$ cat config.mk
export PLATFORM = asap7
export DESIGN_NAME = uart_tx_path_flat
export DESIGN_NICKNAME = d
export VERILOG_FILES = /design/src/rtl/uart_tx_path_pkg.sv /design/src/rtl/uart_tx_path_if.sv /design/src/rtl/uart_tx_path_tx_fifo_buffer.sv /design/src/rtl/uart_tx_path.sv /design/src/flat_wrapper.sv
export SDC_FILE = /design/constraint.sdc
export NUM_CORES = 1
export LEC_CHECK = 0
export ABC_AREA = 1
export ABC_CLOCK_PERIOD_IN_PS = 465
export BUFFER_PORTS_ARGS = -buffer_cell BUFx4_ASAP7_75t_R
export CAP_MARGIN = 20
export CORE_UTILIZATION = 60
export CORNER = TC
export CTS_CLUSTER_SIZE = 8
export DETAILED_ROUTE_END_ITERATION = 8
export PLACE_DENSITY = 0.83
export SYNTH_ARGS = -nofsm -noshare
export SYNTH_HDL_FRONTEND = slang
export SYNTH_HIERARCHICAL = 1
export SYNTH_MINIMUM_KEEP_SIZE = 0
export SYNTH_SLANG_ARGS = --single-unit
$ cat constraint.sdc
# times in ps, capacitances in fF
create_clock -name clk -period 465 [get_ports clk]
set_clock_uncertainty 20 [all_clocks]
set_input_delay 23.25 -clock clk [delete_from_list [all_inputs] [get_ports clk]]
set_output_delay 23.25 -clock clk [all_outputs]
set_load 0.5 [all_outputs]
$ cat src/rtl/uart_tx_path_pkg.sv
// Shared definitions for the buffered UART transmit path: baud divider math,
// serializer state encoding and 8N1 line levels.
package uart_tx_path_pkg;

  typedef enum logic [1:0] {
    ST_IDLE  = 2'd0,
    ST_START = 2'd1,
    ST_DATA  = 2'd2,
    ST_STOP  = 2'd3
  } tx_state_t;

  localparam int         OVERSAMPLE = 16;
  localparam logic [3:0] OS_LAST    = 4'(OVERSAMPLE - 1);

  localparam logic LINE_IDLE = 1'b1;
  localparam logic START_BIT = 1'b0;
  localparam logic STOP_BIT  = 1'b1;

  // Clock cycles per oversampling tick.
  function automatic int calc_div(input int clk_mhz, input int baud);
    return (clk_mhz * 1_000_000) / (baud * OVERSAMPLE);
  endfunction

endpackage

$ cat src/rtl/uart_tx_path_if.sv
// Core-side bus of the UART transmit path: push strobe, byte, line and status.
// writeFlag is a one-cycle push strobe with no ready; txFull is the only
// back-pressure, and a push presented while txFull=1 is dropped (txOverflow).
interface uart_tx_path_if #(
    parameter int DBIT = 8
);
    logic            writeFlag;
    logic [DBIT-1:0] dataToSend;
    logic            tx;
    logic            txFull;
    logic            txEmpty;
    logic            txBusy;
    logic            txOverflow;
    logic            uart_tx_done;

    modport master (
        output writeFlag, dataToSend,
        input  tx, txFull, txEmpty, txBusy, txOverflow, uart_tx_done
    );

    modport slave (
        input  writeFlag, dataToSend,
        output tx, txFull, txEmpty, txBusy, txOverflow, uart_tx_done
    );
endinterface

$ cat src/rtl/uart_tx_path_tx_fifo_buffer.sv
// Synchronous FIFO with registered full/empty flags and an occupancy count.
// Pushes while full and pops while empty are ignored.
module tx_fifo_buffer #(
    parameter int DW = 8,
    parameter int AW = 4
) (
    input  logic          clk,
    input  logic          rst,
    input  logic          push,
    input  logic          pop,
    input  logic [DW-1:0] din,
    output logic [DW-1:0] dout,
    output logic          full,
    output logic          empty,
    output logic [AW:0]   count
);
    localparam int DEPTH = 1 << AW;

    logic [DW-1:0] mem [DEPTH];
    logic [AW-1:0] wr_ptr;
    logic [AW-1:0] rd_ptr;
    logic [AW:0]   count_n;
    logic          push_ok;
    logic          pop_ok;

    assign push_ok = push && !full;
    assign pop_ok  = pop && !empty;
    assign dout    = mem[rd_ptr];

    always_comb begin
        count_n = count;
        case ({push_ok, pop_ok})
            2'b10:   count_n = count + (AW+1)'(1);
            2'b01:   count_n = count - (AW+1)'(1);
            default: count_n = count;
        endcase
    end

    always_ff @(posedge clk) begin
        if (rst) begin
            wr_ptr <= '0;
            rd_ptr <= '0;
            count  <= '0;
            full   <= 1'b0;
            empty  <= 1'b1;
        end else begin
            if (push_ok) wr_ptr <= wr_ptr + AW'(1);
            if (pop_ok)  rd_ptr <= rd_ptr + AW'(1);
            count <= count_n;
            full  <= (count_n == (AW+1)'(DEPTH));
            empty <= (count_n == '0);
        end
    end

    // Storage is not reset; pointers and count define what is valid.
    always_ff @(posedge clk) begin
        if (push_ok) mem[wr_ptr] <= din;
    end

endmodule

$ cat src/rtl/uart_tx_path.sv
// Buffered UART transmitter: FIFO of pushed bytes serialized as 8N1 frames,
// timed by a free-running 16x oversampling tick. All outputs are registered.
module uart_tx_path
    import uart_tx_path_pkg::*;
#(
    parameter int BaudRate = 1200,
    parameter int clk_Mhz  = 60,
    parameter int DBIT     = 8,
    parameter int SB_TICK  = 16,
    parameter int FIFO_AW  = 4
) (
    input  logic              clk,
    input  logic              uart_reset,
    uart_tx_path_if.slave     bus,
    output tx_state_t         dbg_state,
    output logic [FIFO_AW:0]  dbg_fifo_count
);
    localparam int               DIV       = calc_div(clk_Mhz, BaudRate);
    localparam int               DIV_W     = (DIV > 1) ? $clog2(DIV) : 1;
    localparam logic [DIV_W-1:0] DIV_LAST  = DIV_W'(DIV - 1);
    localparam int               NW        = (DBIT > 1) ? $clog2(DBIT) : 1;
    localparam logic [NW-1:0]    N_LAST    = NW'(DBIT - 1);
    localparam logic [3:0]       STOP_LAST = 4'(SB_TICK - 1);

    logic [DIV_W-1:0] b_cnt;
    logic             tick;

    // Free-running: frames are never resynchronized to the tick phase.
    always_ff @(posedge clk) begin
        if (uart_reset || tick) b_cnt <= '0;
        else                    b_cnt <= b_cnt + DIV_W'(1);
    end
    assign tick = (b_cnt == DIV_LAST);

    logic            fifo_pop;
    logic [DBIT-1:0] fifo_dout;
    logic            fifo_full;
    logic            fifo_empty;

    tx_fifo_buffer #(
        .DW (DBIT),
        .AW (FIFO_AW)
    ) u_fifo (
        .clk   (clk),
        .rst   (uart_reset),
        .push  (bus.writeFlag),
        .pop   (fifo_pop),
        .din   (bus.dataToSend),
        .dout  (fifo_dout),
        .full  (fifo_full),
        .empty (fifo_empty),
        .count (dbg_fifo_count)
    );

    tx_state_t       state, state_n;
    logic [3:0]      s_cnt, s_cnt_n;
    logic [NW-1:0]   n_cnt, n_cnt_n;
    logic [DBIT-1:0] shreg, shreg_n;
    logic            tx_q, tx_n;
    logic            busy_q;
    logic            done_q, done_n;
    logic            ovf_q;

    always_ff @(posedge clk) begin
        if (uart_reset) begin
            state  <= ST_IDLE;
            s_cnt  <= '0;
            n_cnt  <= '0;
            shreg  <= '0;
            tx_q   <= LINE_IDLE;
            busy_q <= 1'b0;
            done_q <= 1'b0;
            ovf_q  <= 1'b0;
        end else begin
            state  <= state_n;
            s_cnt  <= s_cnt_n;
            n_cnt  <= n_cnt_n;
            shreg  <= shreg_n;
            tx_q   <= tx_n;
            busy_q <= (state_n != ST_IDLE);
            done_q <= done_n;
            ovf_q  <= ovf_q | (bus.writeFlag & fifo_full);
        end
    end

    always_comb begin
        state_n  = state;
        s_cnt_n  = s_cnt;
        n_cnt_n  = n_cnt;
        shreg_n  = shreg;
        fifo_pop = 1'b0;
        done_n   = 1'b0;
        tx_n     = LINE_IDLE;

        case (state)
            ST_IDLE: begin
                if (!fifo_empty) begin
                    fifo_pop = 1'b1;
                    shreg_n  = fifo_dout;
                    s_cnt_n  = '0;
                    state_n  = ST_START;
                end
            end
            ST_START: begin
                if (tick) begin
                    if (s_cnt == OS_LAST) begin
                        s_cnt_n = '0;
                        n_cnt_n = '0;
                        state_n = ST_DATA;
                    end else begin
                        s_cnt_n = s_cnt + 4'd1;
                    end
                end
            end
            ST_DATA: begin
                if (tick) begin
                    if (s_cnt == OS_LAST) begin
                        shreg_n = shreg >> 1;
                        s_cnt_n = '0;
                        if (n_cnt == N_LAST) state_n = ST_STOP;
                        else                 n_cnt_n = n_cnt + NW'(1);
                    end else begin
                        s_cnt_n = s_cnt + 4'd1;
                    end
                end
            end
            ST_STOP: begin
                if (tick) begin
                    if (s_cnt == STOP_LAST) begin
                        done_n  = 1'b1;
                        s_cnt_n = '0;
                        state_n = ST_IDLE;
                    end else begin
                        s_cnt_n = s_cnt + 4'd1;
                    end
                end
            end
            default: state_n = ST_IDLE;
        endcase

        // Line level follows the state being entered so tx stays registered.
        case (state_n)
            ST_START: tx_n = START_BIT;
            ST_DATA:  tx_n = shreg_n[0];
            ST_STOP:  tx_n = STOP_BIT;
            default:  tx_n = LINE_IDLE;
        endcase
    end

    assign bus.tx           = tx_q;
    assign bus.txFull       = fifo_full;
    assign bus.txEmpty      = fifo_empty;
    assign bus.txBusy       = busy_q;
    assign bus.txOverflow   = ovf_q;
    assign bus.uart_tx_done = done_q;
    assign dbg_state        = state;

endmodule

$ cat src/flat_wrapper.sv
// flat-port wrapper written by rule: the top's interface ports become plain ports
module uart_tx_path_flat import uart_tx_path_pkg::*;
#(
    parameter int BaudRate = 1200,
    parameter int clk_Mhz  = 60,
    parameter int DBIT     = 8,
    parameter int SB_TICK  = 16,
    parameter int FIFO_AW  = 4
)
  (clk, uart_reset, dbg_state, dbg_fifo_count, bus_writeFlag, bus_dataToSend, bus_tx, bus_txFull, bus_txEmpty, bus_txBusy, bus_txOverflow, bus_uart_tx_done);
  uart_tx_path_if #(.DBIT(DBIT)) bus_i ();
  input  logic clk;
  input  logic uart_reset;
  output tx_state_t dbg_state;
  output logic [FIFO_AW:0] dbg_fifo_count;
  input wire logic [$bits(bus_i.writeFlag)-1:0] bus_writeFlag;
  input wire logic [$bits(bus_i.dataToSend)-1:0] bus_dataToSend;
  output wire logic [$bits(bus_i.tx)-1:0] bus_tx;
  output wire logic [$bits(bus_i.txFull)-1:0] bus_txFull;
  output wire logic [$bits(bus_i.txEmpty)-1:0] bus_txEmpty;
  output wire logic [$bits(bus_i.txBusy)-1:0] bus_txBusy;
  output wire logic [$bits(bus_i.txOverflow)-1:0] bus_txOverflow;
  output wire logic [$bits(bus_i.uart_tx_done)-1:0] bus_uart_tx_done;
  assign bus_i.writeFlag = bus_writeFlag;
  assign bus_i.dataToSend = bus_dataToSend;
  assign bus_tx = bus_i.tx;
  assign bus_txFull = bus_i.txFull;
  assign bus_txEmpty = bus_i.txEmpty;
  assign bus_txBusy = bus_i.txBusy;
  assign bus_txOverflow = bus_i.txOverflow;
  assign bus_uart_tx_done = bus_i.uart_tx_done;
  uart_tx_path #(.BaudRate(BaudRate), .clk_Mhz(clk_Mhz), .DBIT(DBIT), .SB_TICK(SB_TICK), .FIFO_AW(FIFO_AW)) u_core (.clk(clk), .uart_reset(uart_reset), .bus(bus_i), .dbg_state(dbg_state), .dbg_fifo_count(dbg_fifo_count));
endmodule
# Word-level counts from Yosys, hierarchy flattened
# Memories as Yosys holds them, arrays and structs flattened. A register that Yosys moved wholly into a read port is not among the register bits.
# Cells that the tools add are included.
[classes] n_addsub=7 n_eq_ne=18 mux=32 bitwise=4 reduce_logical=15
[ops] operator="two-way mux 8 bit" count=3
[ops] operator="two-way mux 4 bit" count=5
[ops] operator="two-way mux 2 bit" count=8
[ops] operator="one-hot mux 8 bit (2 select lines)" count=1
[ops] operator="two-way mux 3 bit" count=5
[ops] operator="adder 12 x 1 -> 12 bit, second input constant" count=1
[ops] operator="adder 4 x 1 -> 4 bit, second input constant" count=3
[ops] operator="equality test 12 bit, second input constant" count=1
[ops] operator="!= test 2 x 1 -> 1 bit, second input constant" count=5
[ops] operator="one-hot mux 5 bit (2 select lines)" count=1
[ops] operator="equality test 2 bit, second input constant" count=4
[ops] operator="one-hot mux 2 bit (4 select lines)" count=1
[ops] operator="one-hot mux 4 bit (2 select lines)" count=1
[ops] operator="equality test 2 x 1 -> 1 bit, second input constant" count=3
[ops] operator="one-hot mux 3 bit (2 select lines)" count=1
[ops] operator="AND reduction 6 bit" count=1
[ops] operator="nonzero test 2 bit" count=3
[ops] operator="OR reduction 3 bit" count=2
[ops] operator="adder 5 x 1 -> 5 bit, second input constant" count=1
[ops] operator="equality test 5 bit, second input constant" count=1
[ops] operator="logical NOT 5 bit" count=1
[ops] operator="two-way mux 1 bit" count=5
[ops] operator="subtractor 5 x 1 -> 5 bit, second input constant" count=1
[ops] operator="equality test 4 bit, second input constant" count=1
[ops] operator="other kinds (13)" count=17
[totals] register_bits=48 ram_bits=128 inputBits=11 output_inout_bits=13 elab_cells=92 memories=1
[memory_table] name="u_core.u_fifo.mem" depth=16 word_bits=8 read_ports=1 rd_clocked_by_memory_dff=1 wr=1 line_no="uart_tx_path_tx_fifo_buffer.sv:19" source="logic [DW-1:0] mem [DEPTH];"

# Depth between registers and ports, before layout
# Gate-level depths: netlist of run 1.
[depth] ltp_word=7 ltp_mapped=13 depth_no_buf=12

# Hierarchy
# The synthesis of run 1 kept the hierarchy.
[modules_own_cells] mod="tx_fifo_buffer" n_inst=1 cells_per_inst=764 area_per_inst_um2=100.937 seq_area_each_um2=42.865
[modules_own_cells] mod="uart_tx_path" n_inst=1 cells_per_inst=223 area_per_inst_um2=27.746 seq_area_each_um2=9.623

# Worst setup path after synthesis of run 1
# No wires, ideal clock.
[synth_path] path_kind="register to register" startpoint="register u_core.u_fifo.empty" endpoint="register u_core.u_fifo.full" setup_time_ps=20.3 arrival_time_ps=346.6 required_time_ps=424.7 setup_slack_ps=78.1 stages_incl_launch_ff=14 n_path_buf=1 period_less_slack_ps=386.9 path_cell_list="DFFHQNx1 > INVx1 > INVx1 > AND3x1 > BUFx5 > NAND2x2 > NOR2x2 > FAx1 > INVx1 > AND5x1 > NOR2x1 > AOI21x1 > NAND2x1 > NOR2x1"
[synth_via] elab_chain_cells=6 elab_cells_between_ends=8 classes_between="eq/ne: 3; mux: 3; reduce/logical: 2"
[synth_rtl] item="start, declared" line_no="uart_tx_path_tx_fifo_buffer.sv:14" source="output logic empty,"
[synth_rtl] item="start signal, assigned" line_no="uart_tx_path_tx_fifo_buffer.sv:51" source="empty <= (count_n == '0);"
[synth_rtl] item="two-way mux 1 bit (*)" line_no="uart_tx_path.sv:97" source="if (!fifo_empty) begin"
[synth_rtl] item="two-way mux 1 bit (*)" line_no="uart_tx_path.sv:95" source="case (state)"
[synth_rtl] item="named net u_core.fifo_pop" line_no="uart_tx_path.sv:35" source="logic fifo_pop;"
[synth_rtl] item="logical AND 1 bit (*)" line_no="uart_tx_path_tx_fifo_buffer.sv:27" source="assign pop_ok = pop && !empty;"
[synth_rtl] item="equality test 2 x 1 -> 1 bit or equality test 2 bit (tied branches)" line_no="uart_tx_path_tx_fifo_buffer.sv:32" source="case ({push_ok, pop_ok})"
[synth_rtl] item="one-hot mux 5 bit (2 select lines) (*)" line_no="uart_tx_path_tx_fifo_buffer.sv:32"
[synth_rtl] item="equality test 5 bit (*)" line_no="uart_tx_path_tx_fifo_buffer.sv:50" source="full <= (count_n == (AW+1)'(DEPTH));"
[synth_rtl] item="end signal, assigned" line_no="uart_tx_path_tx_fifo_buffer.sv:50"
[synth_rtl] item="end, declared" line_no="uart_tx_path_tx_fifo_buffer.sv:13" source="output logic full,"
# The timed path passes the listed nets; every way through them passes the cells marked *.
# A chain may end at the register's enable or synchronous reset.

# Worst setup path after layout of run 1
[layout_path] startpoint="register u_core.u_fifo.empty" endpoint="register u_core.u_fifo.full"
[layout_via] elab_chain_cells=6 elab_cells_between_ends=8 classes_between="eq/ne: 3; mux: 3; reduce/logical: 2"
[layout_rtl] item="two-way mux 1 bit" line_no="uart_tx_path.sv:97"
[layout_rtl] item="two-way mux 1 bit" line_no="uart_tx_path.sv:95"
[layout_rtl] item="logical AND 1 bit (*)" line_no="uart_tx_path_tx_fifo_buffer.sv:27"
[layout_rtl] item="equality test 2 x 1 -> 1 bit or equality test 2 bit (tied branches)" line_no="uart_tx_path_tx_fifo_buffer.sv:32"
[layout_rtl] item="one-hot mux 5 bit (2 select lines) (*)" line_no="uart_tx_path_tx_fifo_buffer.sv:32"
[layout_rtl] item="equality test 5 bit (*)" line_no="uart_tx_path_tx_fifo_buffer.sv:50"
# Mark *: on every way between the ends. The rest lies on a longest branch, timed or not.

==> metrics, run 1 <==
status=complete, no violations; Rel. slew slack=49.0%; worst path required time=520 ps; Initial Util=61.7%; maxcap violations=0; IO Pins=24; # H-tree levels=4; DP Wirelength=1510 microns; Startpoint Class=register; Final #Nets=1006; commonest non-fill, non-tap cells in the layout=AO21x1 (230), DFFHQNx1 (179), NOR2x1 (152); Resized Gates After CTS=0; setup violators final=0; commonest non-fill, non-tap cell in the layout=AO21x1; Worst Tran Pin Value=163 ps; fin. max-slew vios=0; Post-synth ARST share=0%; synthesis-stage register bit count=180; Synth Area per Inst=0.130 sq um; unrepaired setup endpoints after global routing=no; routability cong.=0.573; Tcrit/Tclk final=82.9%; All-Layer GR Usage=10.1%; die area=277 sq um; ANT nets after route=0; clk sinks=180; Hold Path Class=input pin to register; Setup Fix Bufs, Post-CTS=0; layout cell share with drive strength beyond 1=18.4%; Synth Flop Type=DFFHQNx1; port bufs=23; Leak=123 nW; Critical Path AT=441 ps; M4 Wirelength=204 microns; CTS tree=done; crit path kind=register to register; Worst Hold Depth=4; Fin Hold WS=4.56 ps; core area=209 sq um; max layer used=M5; CP max FO=7; Final TNS setup=0 ps; type of element capturing the critical path=register; routed length on M2=893 microns; die height=16.6 microns; Syn Nets=999; Synth warnings=34; 1st-iter DRT viols=168; Power Total=1.43 mW; drt drc=0; DR vias=8270; drt total wl=2270 microns; wire length per cell=2.04 microns; CTS clk-pin slew, worst paths=20 ps; Die Width=16.6 microns; Pwr per Cell Area=10500 mW/mm^2; WL M3=1140 microns; Syn Inst Count=987; library cells used by synthesis=41; ANT cells=0; total CTS buffers=17; latest clock arrival within the worst-skew pair=87 ps; worst reg2reg path depth=12; sequential share of the synthesized area=40.8%; Root Buffer Master=BUFx4; Placement Setup Slack=76.5 ps; vias per inst=7.43; Max Fclk=2590 MHz; Area Growth Syn to Fin=6.29%; Congestion Overflow GR=0; first-pass iteration count of the detailed router=2; std cell rows=53; fin crit period=386 ps; Clock Path Buffers=2; global-route wire length before repair=3680 microns; final hold violation count=0; largest net degree at the start of global routing=65; PnR worst setup slack=79.5 ps; maximum VDD drop=3.89 mV; Finished Core Util=65.6%; number of global-route vias before repair=7453; Synth Cell Area=129 sq um
==> per-layer routing <==
layer | vias to the layer above | global-route usage (%)
M3 | 445 | 20.7
M4 | 36 | 2.24
M6 | 0 | 0
M2 | 4512 | 24.3
M5 | 0 | 1.96
M1 | 3277 | -
M7 | - | 0
==> path summary, 6_finish.rpt <==
check / startpoint / endpoint / slack (ps)
setup / recovery: u_core/u_fifo/empty$_SDFF_PP1_ / u_core/u_fifo/full$_SDFF_PP0_ / 79
hold / removal: bus_dataToSend[0] / u_core/u_fifo/mem[4][0]$_DFFE_PP_ / 5
setup reg to reg: u_core/u_fifo/empty$_SDFF_PP1_ / u_core/u_fifo/full$_SDFF_PP0_ / 79
hold reg to reg: u_core/shreg[5]$_SDFFE_PP0P_ / u_core/shreg[4]$_SDFFE_PP0P_ / 43
==> cell type report <==
type | count | area, sq um
Tap cell | 106 | 3.09
Inverter | 69 | 3.24
Sequential cell | 180 | 52.5
Clock inverter | 11 | 2.51
Fill cell | 1021 | 71.9
Timing Repair Buffer | 56 | 5.07
Multi-Input combinational cell | 670 | 65.2
Clock buffer | 21 | 5.12
==> critical path: stages (launching register included) <==
cell and delay (ps):
DFFHQNx1 66, INVx1 17, INVx1 17, AND3x1 36, NAND2x2 24, NOR2x2 21
FAx1 34, INVx1 27, AND5x1 52, NOR2x1 15, AOI21x1 15, NAND2x1 16
NOR2x1 12
==> flip-flops by register name, summed over array words and instances, names as in the netlist, named ones only <==
signal / flops
u_core/s_cnt: 4
u_core/shreg: 8
u_core/u_fifo/wr_ptr: 4
u_core/dbg_state: 2
u_core/bus.uart_tx_done: 1
u_core/n_cnt: 3
u_core/b_cnt: 12
u_core/u_fifo/rd_ptr: 4
u_core/bus.txBusy: 1
u_core/u_fifo/full: 1
u_core/u_fifo/count: 5
u_core/u_fifo/mem: 128
u_core/u_fifo/empty: 1
u_core/bus.tx: 1
u_core/bus.txOverflow: 1
==> per-stage QoR <==
stage / cell area [sq um] / instances
4_1_cts: 137 / 1113
2_1_floorplan: 129 / 987
5_1_grt: 137 / 1113
3_3_place_gp: 127 / 1058
3_5_place_dp: 127 / 1058
6_report: 137 / 1113
==> Yosys cell counts (5+ instances only) <==
library cell	count	share of area, %
INVx1	60	2.0
BUFx3	5	0.34
INVx2	6	0.27
OR3x1	26	1.8
NOR2x2	11	1.2
NAND2x2	12	1.4
AND2x2	27	1.8
OAI21x1	8	0.73
AO22x1	8	0.82
AND3x1	37	2.5
NAND2x1	42	2.9
AO21x1	230	16
AOI21x1	59	5.3
BUFx6f	28	3.2
NOR2x1	152	10
OA21x2	13	1.0
AO21x2	7	0.56
AND2x4	5	0.57
NAND3x1	5	0.62
DFFHQNx1	180	41
AOI22x1	6	0.68
BUFx2	30	1.7
==> what timing repair did <==
action / in CTS / in global routing
hold buffers: 23 / 0
endpoints found under the hold margin: 165 / 0
setup endpoints to repair: 0 / 0
==> cells by family (layout without fill, tap and decap cells) <==
group	count (synthesis)	after routing	synth area share, %
AOI/OAI and AO/OA	332	332	24.9
xor gates and xnor gates	3	3	0.385
adders and majority gates	1	1	0.159
buffers and inverters	137	157	8.51
DFF	180	180	40.8
and+or+nand+nor	334	334	25.3
==> power breakdown <==
part           internal, mW  total, mW  switching, mW
Sequential            0.566      0.617         0.0502
Combinational         0.171      0.360          0.190
Clock                 0.254      0.453          0.200
Total                 0.991       1.43          0.439
(Power assumes the default switching activity.)
==> run 2: changes to the inputs <==
--- a/config.mk
+++ b/config.mk
@@ -6,7 +6,7 @@
 export NUM_CORES = 1
 export LEC_CHECK = 0
 export ABC_AREA = 1
-export ABC_CLOCK_PERIOD_IN_PS = 465
+export ABC_CLOCK_PERIOD_IN_PS = 389
 export BUFFER_PORTS_ARGS = -buffer_cell BUFx4_ASAP7_75t_R
 export CAP_MARGIN = 20
 export CORE_UTILIZATION = 60
==> constraint.sdc (replaced) <==
# times in ps, capacitances in fF
create_clock -name clk -period 389 [get_ports clk]
set_clock_uncertainty 20 [all_clocks]
set_input_delay 19.45 -clock clk [delete_from_list [all_inputs] [get_ports clk]]
set_output_delay 19.45 -clock clk [all_outputs]
set_load 0.5 [all_outputs]
==> metrics, run 2 (synthesis results as in run 1) <==
drt drc=0 (unchanged); first-pass iteration count of the detailed router=5 (was 2); global-route wire length before repair=3690 microns (was 3680 microns); port bufs=23 (unchanged); # H-tree levels=4 (unchanged); Die Width=16.6 microns (unchanged); Setup Fix Bufs, Post-CTS=0 (unchanged); register area=52.5 sq um (unchanged); largest registers=u_core/u_fifo/mem: 128 flops, u_core/b_cnt: 12 flops, u_core/shreg: 8 flops (unchanged); worst setup path start=u_core/u_fifo/empty$_SDFF_PP1_ (unchanged); Pwr per Cell Area=12100 mW/mm^2 (was 10500 mW/mm^2); IO Pins=24 (unchanged); Final TNS setup=0 ps (unchanged); Startpoint Class=register (unchanged); max reg flops=128 (unchanged); Post-Place Cells=1066 (was 1058); fillers=1018 (was 1021); crit path kind=register to register (unchanged); core area=209 sq um (unchanged); flop2flop setup slack=20 ps (was 79 ps); status=complete, no violations (unchanged); std cell rows=53 (unchanged); Tcrit/Tclk final=95.0% (was 82.9%); Final Non-Filler Cells=1129 (was 1113); Area Growth Syn to Fin=7.07% (was 6.29%); Resized Gates After CTS=0 (unchanged); Initial Util=61.7% (unchanged); FF-to-FF End=u_core/u_fifo/full$_SDFF_PP0_ (unchanged); routability cong.=0.571 (was 0.573); Worst Hold Depth=4 (unchanged); largest net degree at the start of global routing=65 (unchanged); worst reg2reg path depth=12 (unchanged); RR Startpoint=u_core/u_fifo/empty$_SDFF_PP1_ (unchanged); Critical Path AT=424 ps (was 441 ps); All-Layer GR Usage=10.2% (was 10.1%); DP Wirelength=1530 microns (was 1510 microns); setup violators final=0 (unchanged); worst path required time=443 ps (was 520 ps); fin. max-slew vios=0 (unchanged); final hold violation count=0 (unchanged); Congestion Overflow GR=0 (unchanged); Worst Hold End=u_core/u_fifo/mem[6][2]$_DFFE_PP_ (was u_core/u_fifo/mem[4][0]$_DFFE_PP_); ANT nets after route=0 (unchanged); Leak=124 nW (was 123 nW); maximum VDD drop=4.31 mV (was 3.89 mV); Worst Tran Pin Value=163 ps (about the same); CTS clk-pin slew, worst paths=22 ps (was 20 ps); latest clock arrival within the worst-skew pair=88 ps (was 87 ps); multi-input logic area=65.2 sq um (unchanged); maxcap violations=0 (unchanged); 1st-iter DRT viols=141 (was 168); CTS tree=done (unchanged); fin crit period=369 ps (was 386 ps); Most flops, register=u_core/u_fifo/mem (unchanged); Max Fclk=2710 MHz (was 2590 MHz); Hold Path Class=input pin to register (unchanged); layout cell share with drive strength beyond 1=19.6% (was 18.4%); CP max FO=4 (was 7); commonest non-fill, non-tap cells in the layout=AO21x1 (230), DFFHQNx1 (179), NOR2x1 (152) (unchanged); vias per inst=7.29 (was 7.43); Final #Nets=1022 (was 1006); total CTS buffers=17 (unchanged); Root Buffer Master=BUFx4 (unchanged); Rel. slew slack=48.9% (was 49.0%); DR vias=8234 (was 8270); Clock Path Buffers=2 (unchanged); clk sinks=180 (unchanged); unrepaired setup endpoints after global routing=no (unchanged); Finished Core Util=66.0% (was 65.6%); wire length per cell=2.03 microns (was 2.04 microns); die area=277 sq um (unchanged); die height=16.6 microns (unchanged); drt total wl=2300 microns (was 2270 microns); hold_sp=bus_dataToSend[2] (was bus_dataToSend[0]); ANT cells=0 (unchanged); commonest non-fill, non-tap cell in the layout=AO21x1 (unchanged); type of element capturing the critical path=register (unchanged); number of global-route vias before repair=7423 (was 7453)
[run 2: cell types whose count changed in the layout (fill, tap and decap cells not counted), moves of 2 or more]
cell / previous run / this run
INVx5: 0 / 2
BUFx24: 4 / 1
INVx3: 3 / 1
CKINVDCx8: 2 / 0
BUFx2: 23 / 32
CKINVDCx10: 0 / 3
BUFx3: 7 / 14
[run 2: routing by layer]
layer  wire length, microns  vias up  GRT usage [%]  share of wire (%)
M7                        0        -              0                  0
M1                        -     3309              -                  -
M3                     1170      405           20.8                 51
M6                        0        0              0                  0
M5                       45        0           2.44                2.0
M4                      189       39           1.70                8.2
M2                      896     4481           24.5                 39
[run 2: critical path, stage by stage (launching register included)]
cell and delay [ps]:
DFFHQNx1 65, INVx1 16, INVx1 16, AND3x1 36, NAND2x2 15, NOR2x2 17
FAx1 34, INVx1 27, AND5x1 52, NOR2x1 16, AOI21x1 15, NAND2x1 17
NOR2x1 12
[run 2: area by class of cell]
cell class                      count  area share [%]
Clock buffer                       19            2.81
Clock inverter                     13            2.43
Inverter                           69            2.35
Multi-Input combinational cell    670            47.4
Sequential cell                   180            38.1
Tap cell                          106            2.24
Timing Repair Buffer               72            4.70
[run 2: per-stage QoR]
step / area (sq um) / worst slack, ps / power [mW] / hold WS, ps
after global placement: 128 / 23.3 / 1.18 / 40.7
final: 138 / 19.5 / 1.66 / 1.27
after global routing: 138 / 3.12 / 1.70 / 1.28
after detailed placement: 128 / 16.4 / 1.19 / 40.6
after floorplan: 129 / 2.07 / 1.13 / 7.65
after CTS: 138 / 19.3 / 1.66 / 0.390
[run 2: what timing repair did]
action | in CTS | in global routing
hold endpoints to repair | 168 | 6
setup endpoints to repair | 0 | 0
hold buffers | 28 | 3
[run 2: how the worst max path moves through the flow]
stage                                             end  slack, ps  cells past startpoint
global placement        u_core/u_fifo/full$_SDFF_PP0_         23                     12
global route        u_core/u_fifo/count[4]$_SDFF_PP0_          3                     12
finish                  u_core/u_fifo/full$_SDFF_PP0_         20                     12
floorplan               u_core/u_fifo/full$_SDFF_PP0_          2                     13
detailed placement  u_core/u_fifo/count[4]$_SDFF_PP0_         16                     12
CTS                     u_core/u_fifo/full$_SDFF_PP0_         19                     12
[run 2: where the power goes]
| group | internal, mW | switching (mW) |
|---|---|---|
| Clock | 0.238 | 0.248 |
| Combinational | 0.209 | 0.232 |
| Sequential | 0.677 | 0.0582 |
| Total | 1.12 | 0.538 |
==> run 3: changes to the inputs <==
--- a/config.mk
+++ b/config.mk
@@ -9,11 +9,14 @@
 export ABC_CLOCK_PERIOD_IN_PS = 389
 export BUFFER_PORTS_ARGS = -buffer_cell BUFx4_ASAP7_75t_R
 export CAP_MARGIN = 20
-export CORE_UTILIZATION = 60
+export CELL_PAD_IN_SITES_DETAIL_PLACEMENT = 1
+export CELL_PAD_IN_SITES_GLOBAL_PLACEMENT = 1
+export CORE_UTILIZATION = 50
 export CORNER = TC
 export CTS_CLUSTER_SIZE = 8
 export DETAILED_ROUTE_END_ITERATION = 8
-export PLACE_DENSITY = 0.83
+export PLACE_DENSITY_LB_ADDON = 0.12
+export RECOVER_POWER = 50
 export SYNTH_ARGS = -nofsm -noshare
 export SYNTH_HDL_FRONTEND = slang
 export SYNTH_HIERARCHICAL = 1
==> metrics, run 3 (synthesis results as in run 1) <==
All-Layer GR Usage=9.53% (was 10.2%); crit-path cells=INVx1 -> INVx1 -> AND3x1 -> NAND2x2 -> NOR2x2 -> FAx1 -> INVx1 -> AND5x1 -> NOR2x1 -> AOI21x1 -> NAND2x1 -> INVx1 (was INVx1 -> INVx1 -> AND3x1 -> NAND2x2 -> NOR2x2 -> FAx1 -> INVx1 -> AND5x1 -> NOR2x1 -> AOI21x1 -> NAND2x1 -> NOR2x1); largest net degree at the start of global routing=65 (unchanged); CP delay by family, top=simple AND/OR/NAND/NOR gates (unchanged); port bufs=23 (unchanged); multi-input logic area=64.4 sq um (was 65.2 sq um); # H-tree levels=4 (unchanged); Max Fclk=2650 MHz (was 2710 MHz); commonest non-fill, non-tap cell in the layout=AO21x1 (unchanged); DP Wirelength=1660 microns (was 1530 microns); Critical Path AT=429 ps (was 424 ps); worst path required time=441 ps (was 443 ps); CTS tree=done (unchanged); wire length per cell=2.20 microns (was 2.03 microns); layout cell share with drive strength beyond 1=18.7% (was 19.6%); unrepaired setup endpoints after global routing=no (unchanged); Congestion Overflow GR=0 (unchanged); DR vias=8214 (was 8234); type of element capturing the critical path=register (unchanged); CTS clk-pin slew, worst paths=20 ps (was 22 ps); Post-Place Cells=1083 (was 1066); die height=18.0 microns (was 16.6 microns); latest clock arrival within the worst-skew pair=86 ps (was 88 ps); Placement Setup Slack=11.7 ps (was 16.4 ps); setup violators final=0 (unchanged); fin. max-slew vios=0 (unchanged); Most flops, register=u_core/u_fifo/mem (unchanged); Fin Hold WS=2.96 ps (was 1.27 ps); CP max stage delay=65 ps (about the same); Setup Fix Bufs, Post-CTS=0 (unchanged); Pwr per Cell Area=12400 mW/mm^2 (was 12100 mW/mm^2); core area=255 sq um (was 209 sq um); slowest CP cell=DFFHQNx1 (unchanged); Leak=124 nW (about the same); number of global-route vias before repair=7710 (was 7423); fin crit period=378 ps (was 369 ps); Root Buffer Master=BUFx4 (unchanged); max reg flops=128 (unchanged); Resized Gates After CTS=0 (unchanged); std cell rows=59 (was 53); fillers=1746 (was 1018); Final TNS setup=0 ps (unchanged); ANT cells=0 (unchanged); register area=52.5 sq um (unchanged); worst path bufs/invs=4 (was 3); maximum VDD drop=4.50 mV (was 4.31 mV); Die Width=18.0 microns (was 16.6 microns); maxcap violations=0 (unchanged); first-pass iteration count of the detailed router=4 (was 5); Worst path most repeated cell=INVx1 (unchanged); Hold Path Class=input pin to register (unchanged); Rel. slew slack=51.0% (was 48.9%); Initial Util=50.5% (was 61.7%); CP max FO=4 (unchanged); die area=326 sq um (was 277 sq um); vias per inst=7.19 (was 7.29); PnR worst setup slack=11.5 ps (was 19.5 ps); IO Pins=24 (unchanged); total CTS buffers=17 (unchanged); commonest non-fill, non-tap cells in the layout=AO21x1 (230), DFFHQNx1 (179), NOR2x1 (156) (was AO21x1 (230), DFFHQNx1 (179), NOR2x1 (152)); Area Growth Syn to Fin=6.49% (was 7.07%); routability cong.=0.540 (was 0.571); crit path kind=register to register (unchanged); clk sinks=180 (unchanged); Final #Nets=1024 (was 1022); largest registers=u_core/u_fifo/mem: 128 flops, u_core/b_cnt: 12 flops, u_core/shreg: 8 flops (unchanged); status=complete, no violations (unchanged); global-route wire length before repair=3950 microns (was 3690 microns); Startpoint Class=register (unchanged); Worst Tran Pin Value=157 ps (was 163 ps); Clock Path Buffers=2 (unchanged); 1st-iter DRT viols=125 (was 141); Tcrit/Tclk final=97.1% (was 95.0%); Power Total=1.70 mW (was 1.66 mW); ANT nets after route=0 (unchanged); drt drc=0 (unchanged); flop2flop setup slack=11 ps (was 20 ps); drt total wl=2510 microns (was 2300 microns); final hold violation count=0 (unchanged); Final Non-Filler Cells=1143 (was 1129)
run 3: worst paths after layout:
| check | from | to | depth (start not counted) |
|---|---|---|---|
| min | bus_dataToSend[1] | u_core/u_fifo/mem[7][1]$_DFFE_PP_ | 4 |
| min reg2reg | u_core/shreg[7]$_SDFFE_PP0P_ | u_core/shreg[6]$_SDFFE_PP0P_ | 3 |
| max | u_core/u_fifo/empty$_SDFF_PP1_ | u_core/u_fifo/count[4]$_SDFF_PP0_ | 12 |
| max reg2reg | u_core/u_fifo/empty$_SDFF_PP1_ | u_core/u_fifo/count[4]$_SDFF_PP0_ | 12 |
run 3: stage by stage:
| stage | util [%] | cell area (sq um) |
|---|---|---|
| finish | 53.8 | 137 |
| global route | 53.8 | 137 |
| CTS | 54.2 | 138 |
| detailed placement | 50.7 | 129 |
| global placement | 50.7 | 129 |
| floorplan | - | 129 |
run 3: final cells by class:
type | count | share of cell area [%]
inverter | 69 | 2.32
tap | 118 | 2.51
sequential | 180 | 38.3
clock inverter | 12 | 1.64
multi-input combinational | 670 | 47.0
clock buffer | 20 | 3.42
timing repair buffer | 74 | 4.78
run 3: metal layers:
layer  routed length [microns]  GRT usage, %
M6                           0             0
M3                        1180          18.3
M2                        1170          24.8
M7                           0             0
M5                          31          1.69
M4                         132          1.85
run 3: repair_timing:
| item | in CTS | in global routing |
|---|---|---|
| endpoints found under the hold margin | 165 | 3 |
| hold buffers | 27 | 1 |
| endpoints found under the setup margin | 0 | 0 |
run 3: worst min-delay path, delay by kind of cell:
family                 cells  cell delay (ps)
AO/OA/AOI/OAI              1               31
buffers and inverters      3               72
run 3: where the power goes:
group	internal, mW	total [mW]	switching [mW]
registers	0.677	0.733	0.0562
logic	0.208	0.444	0.236
clock network	0.279	0.522	0.243
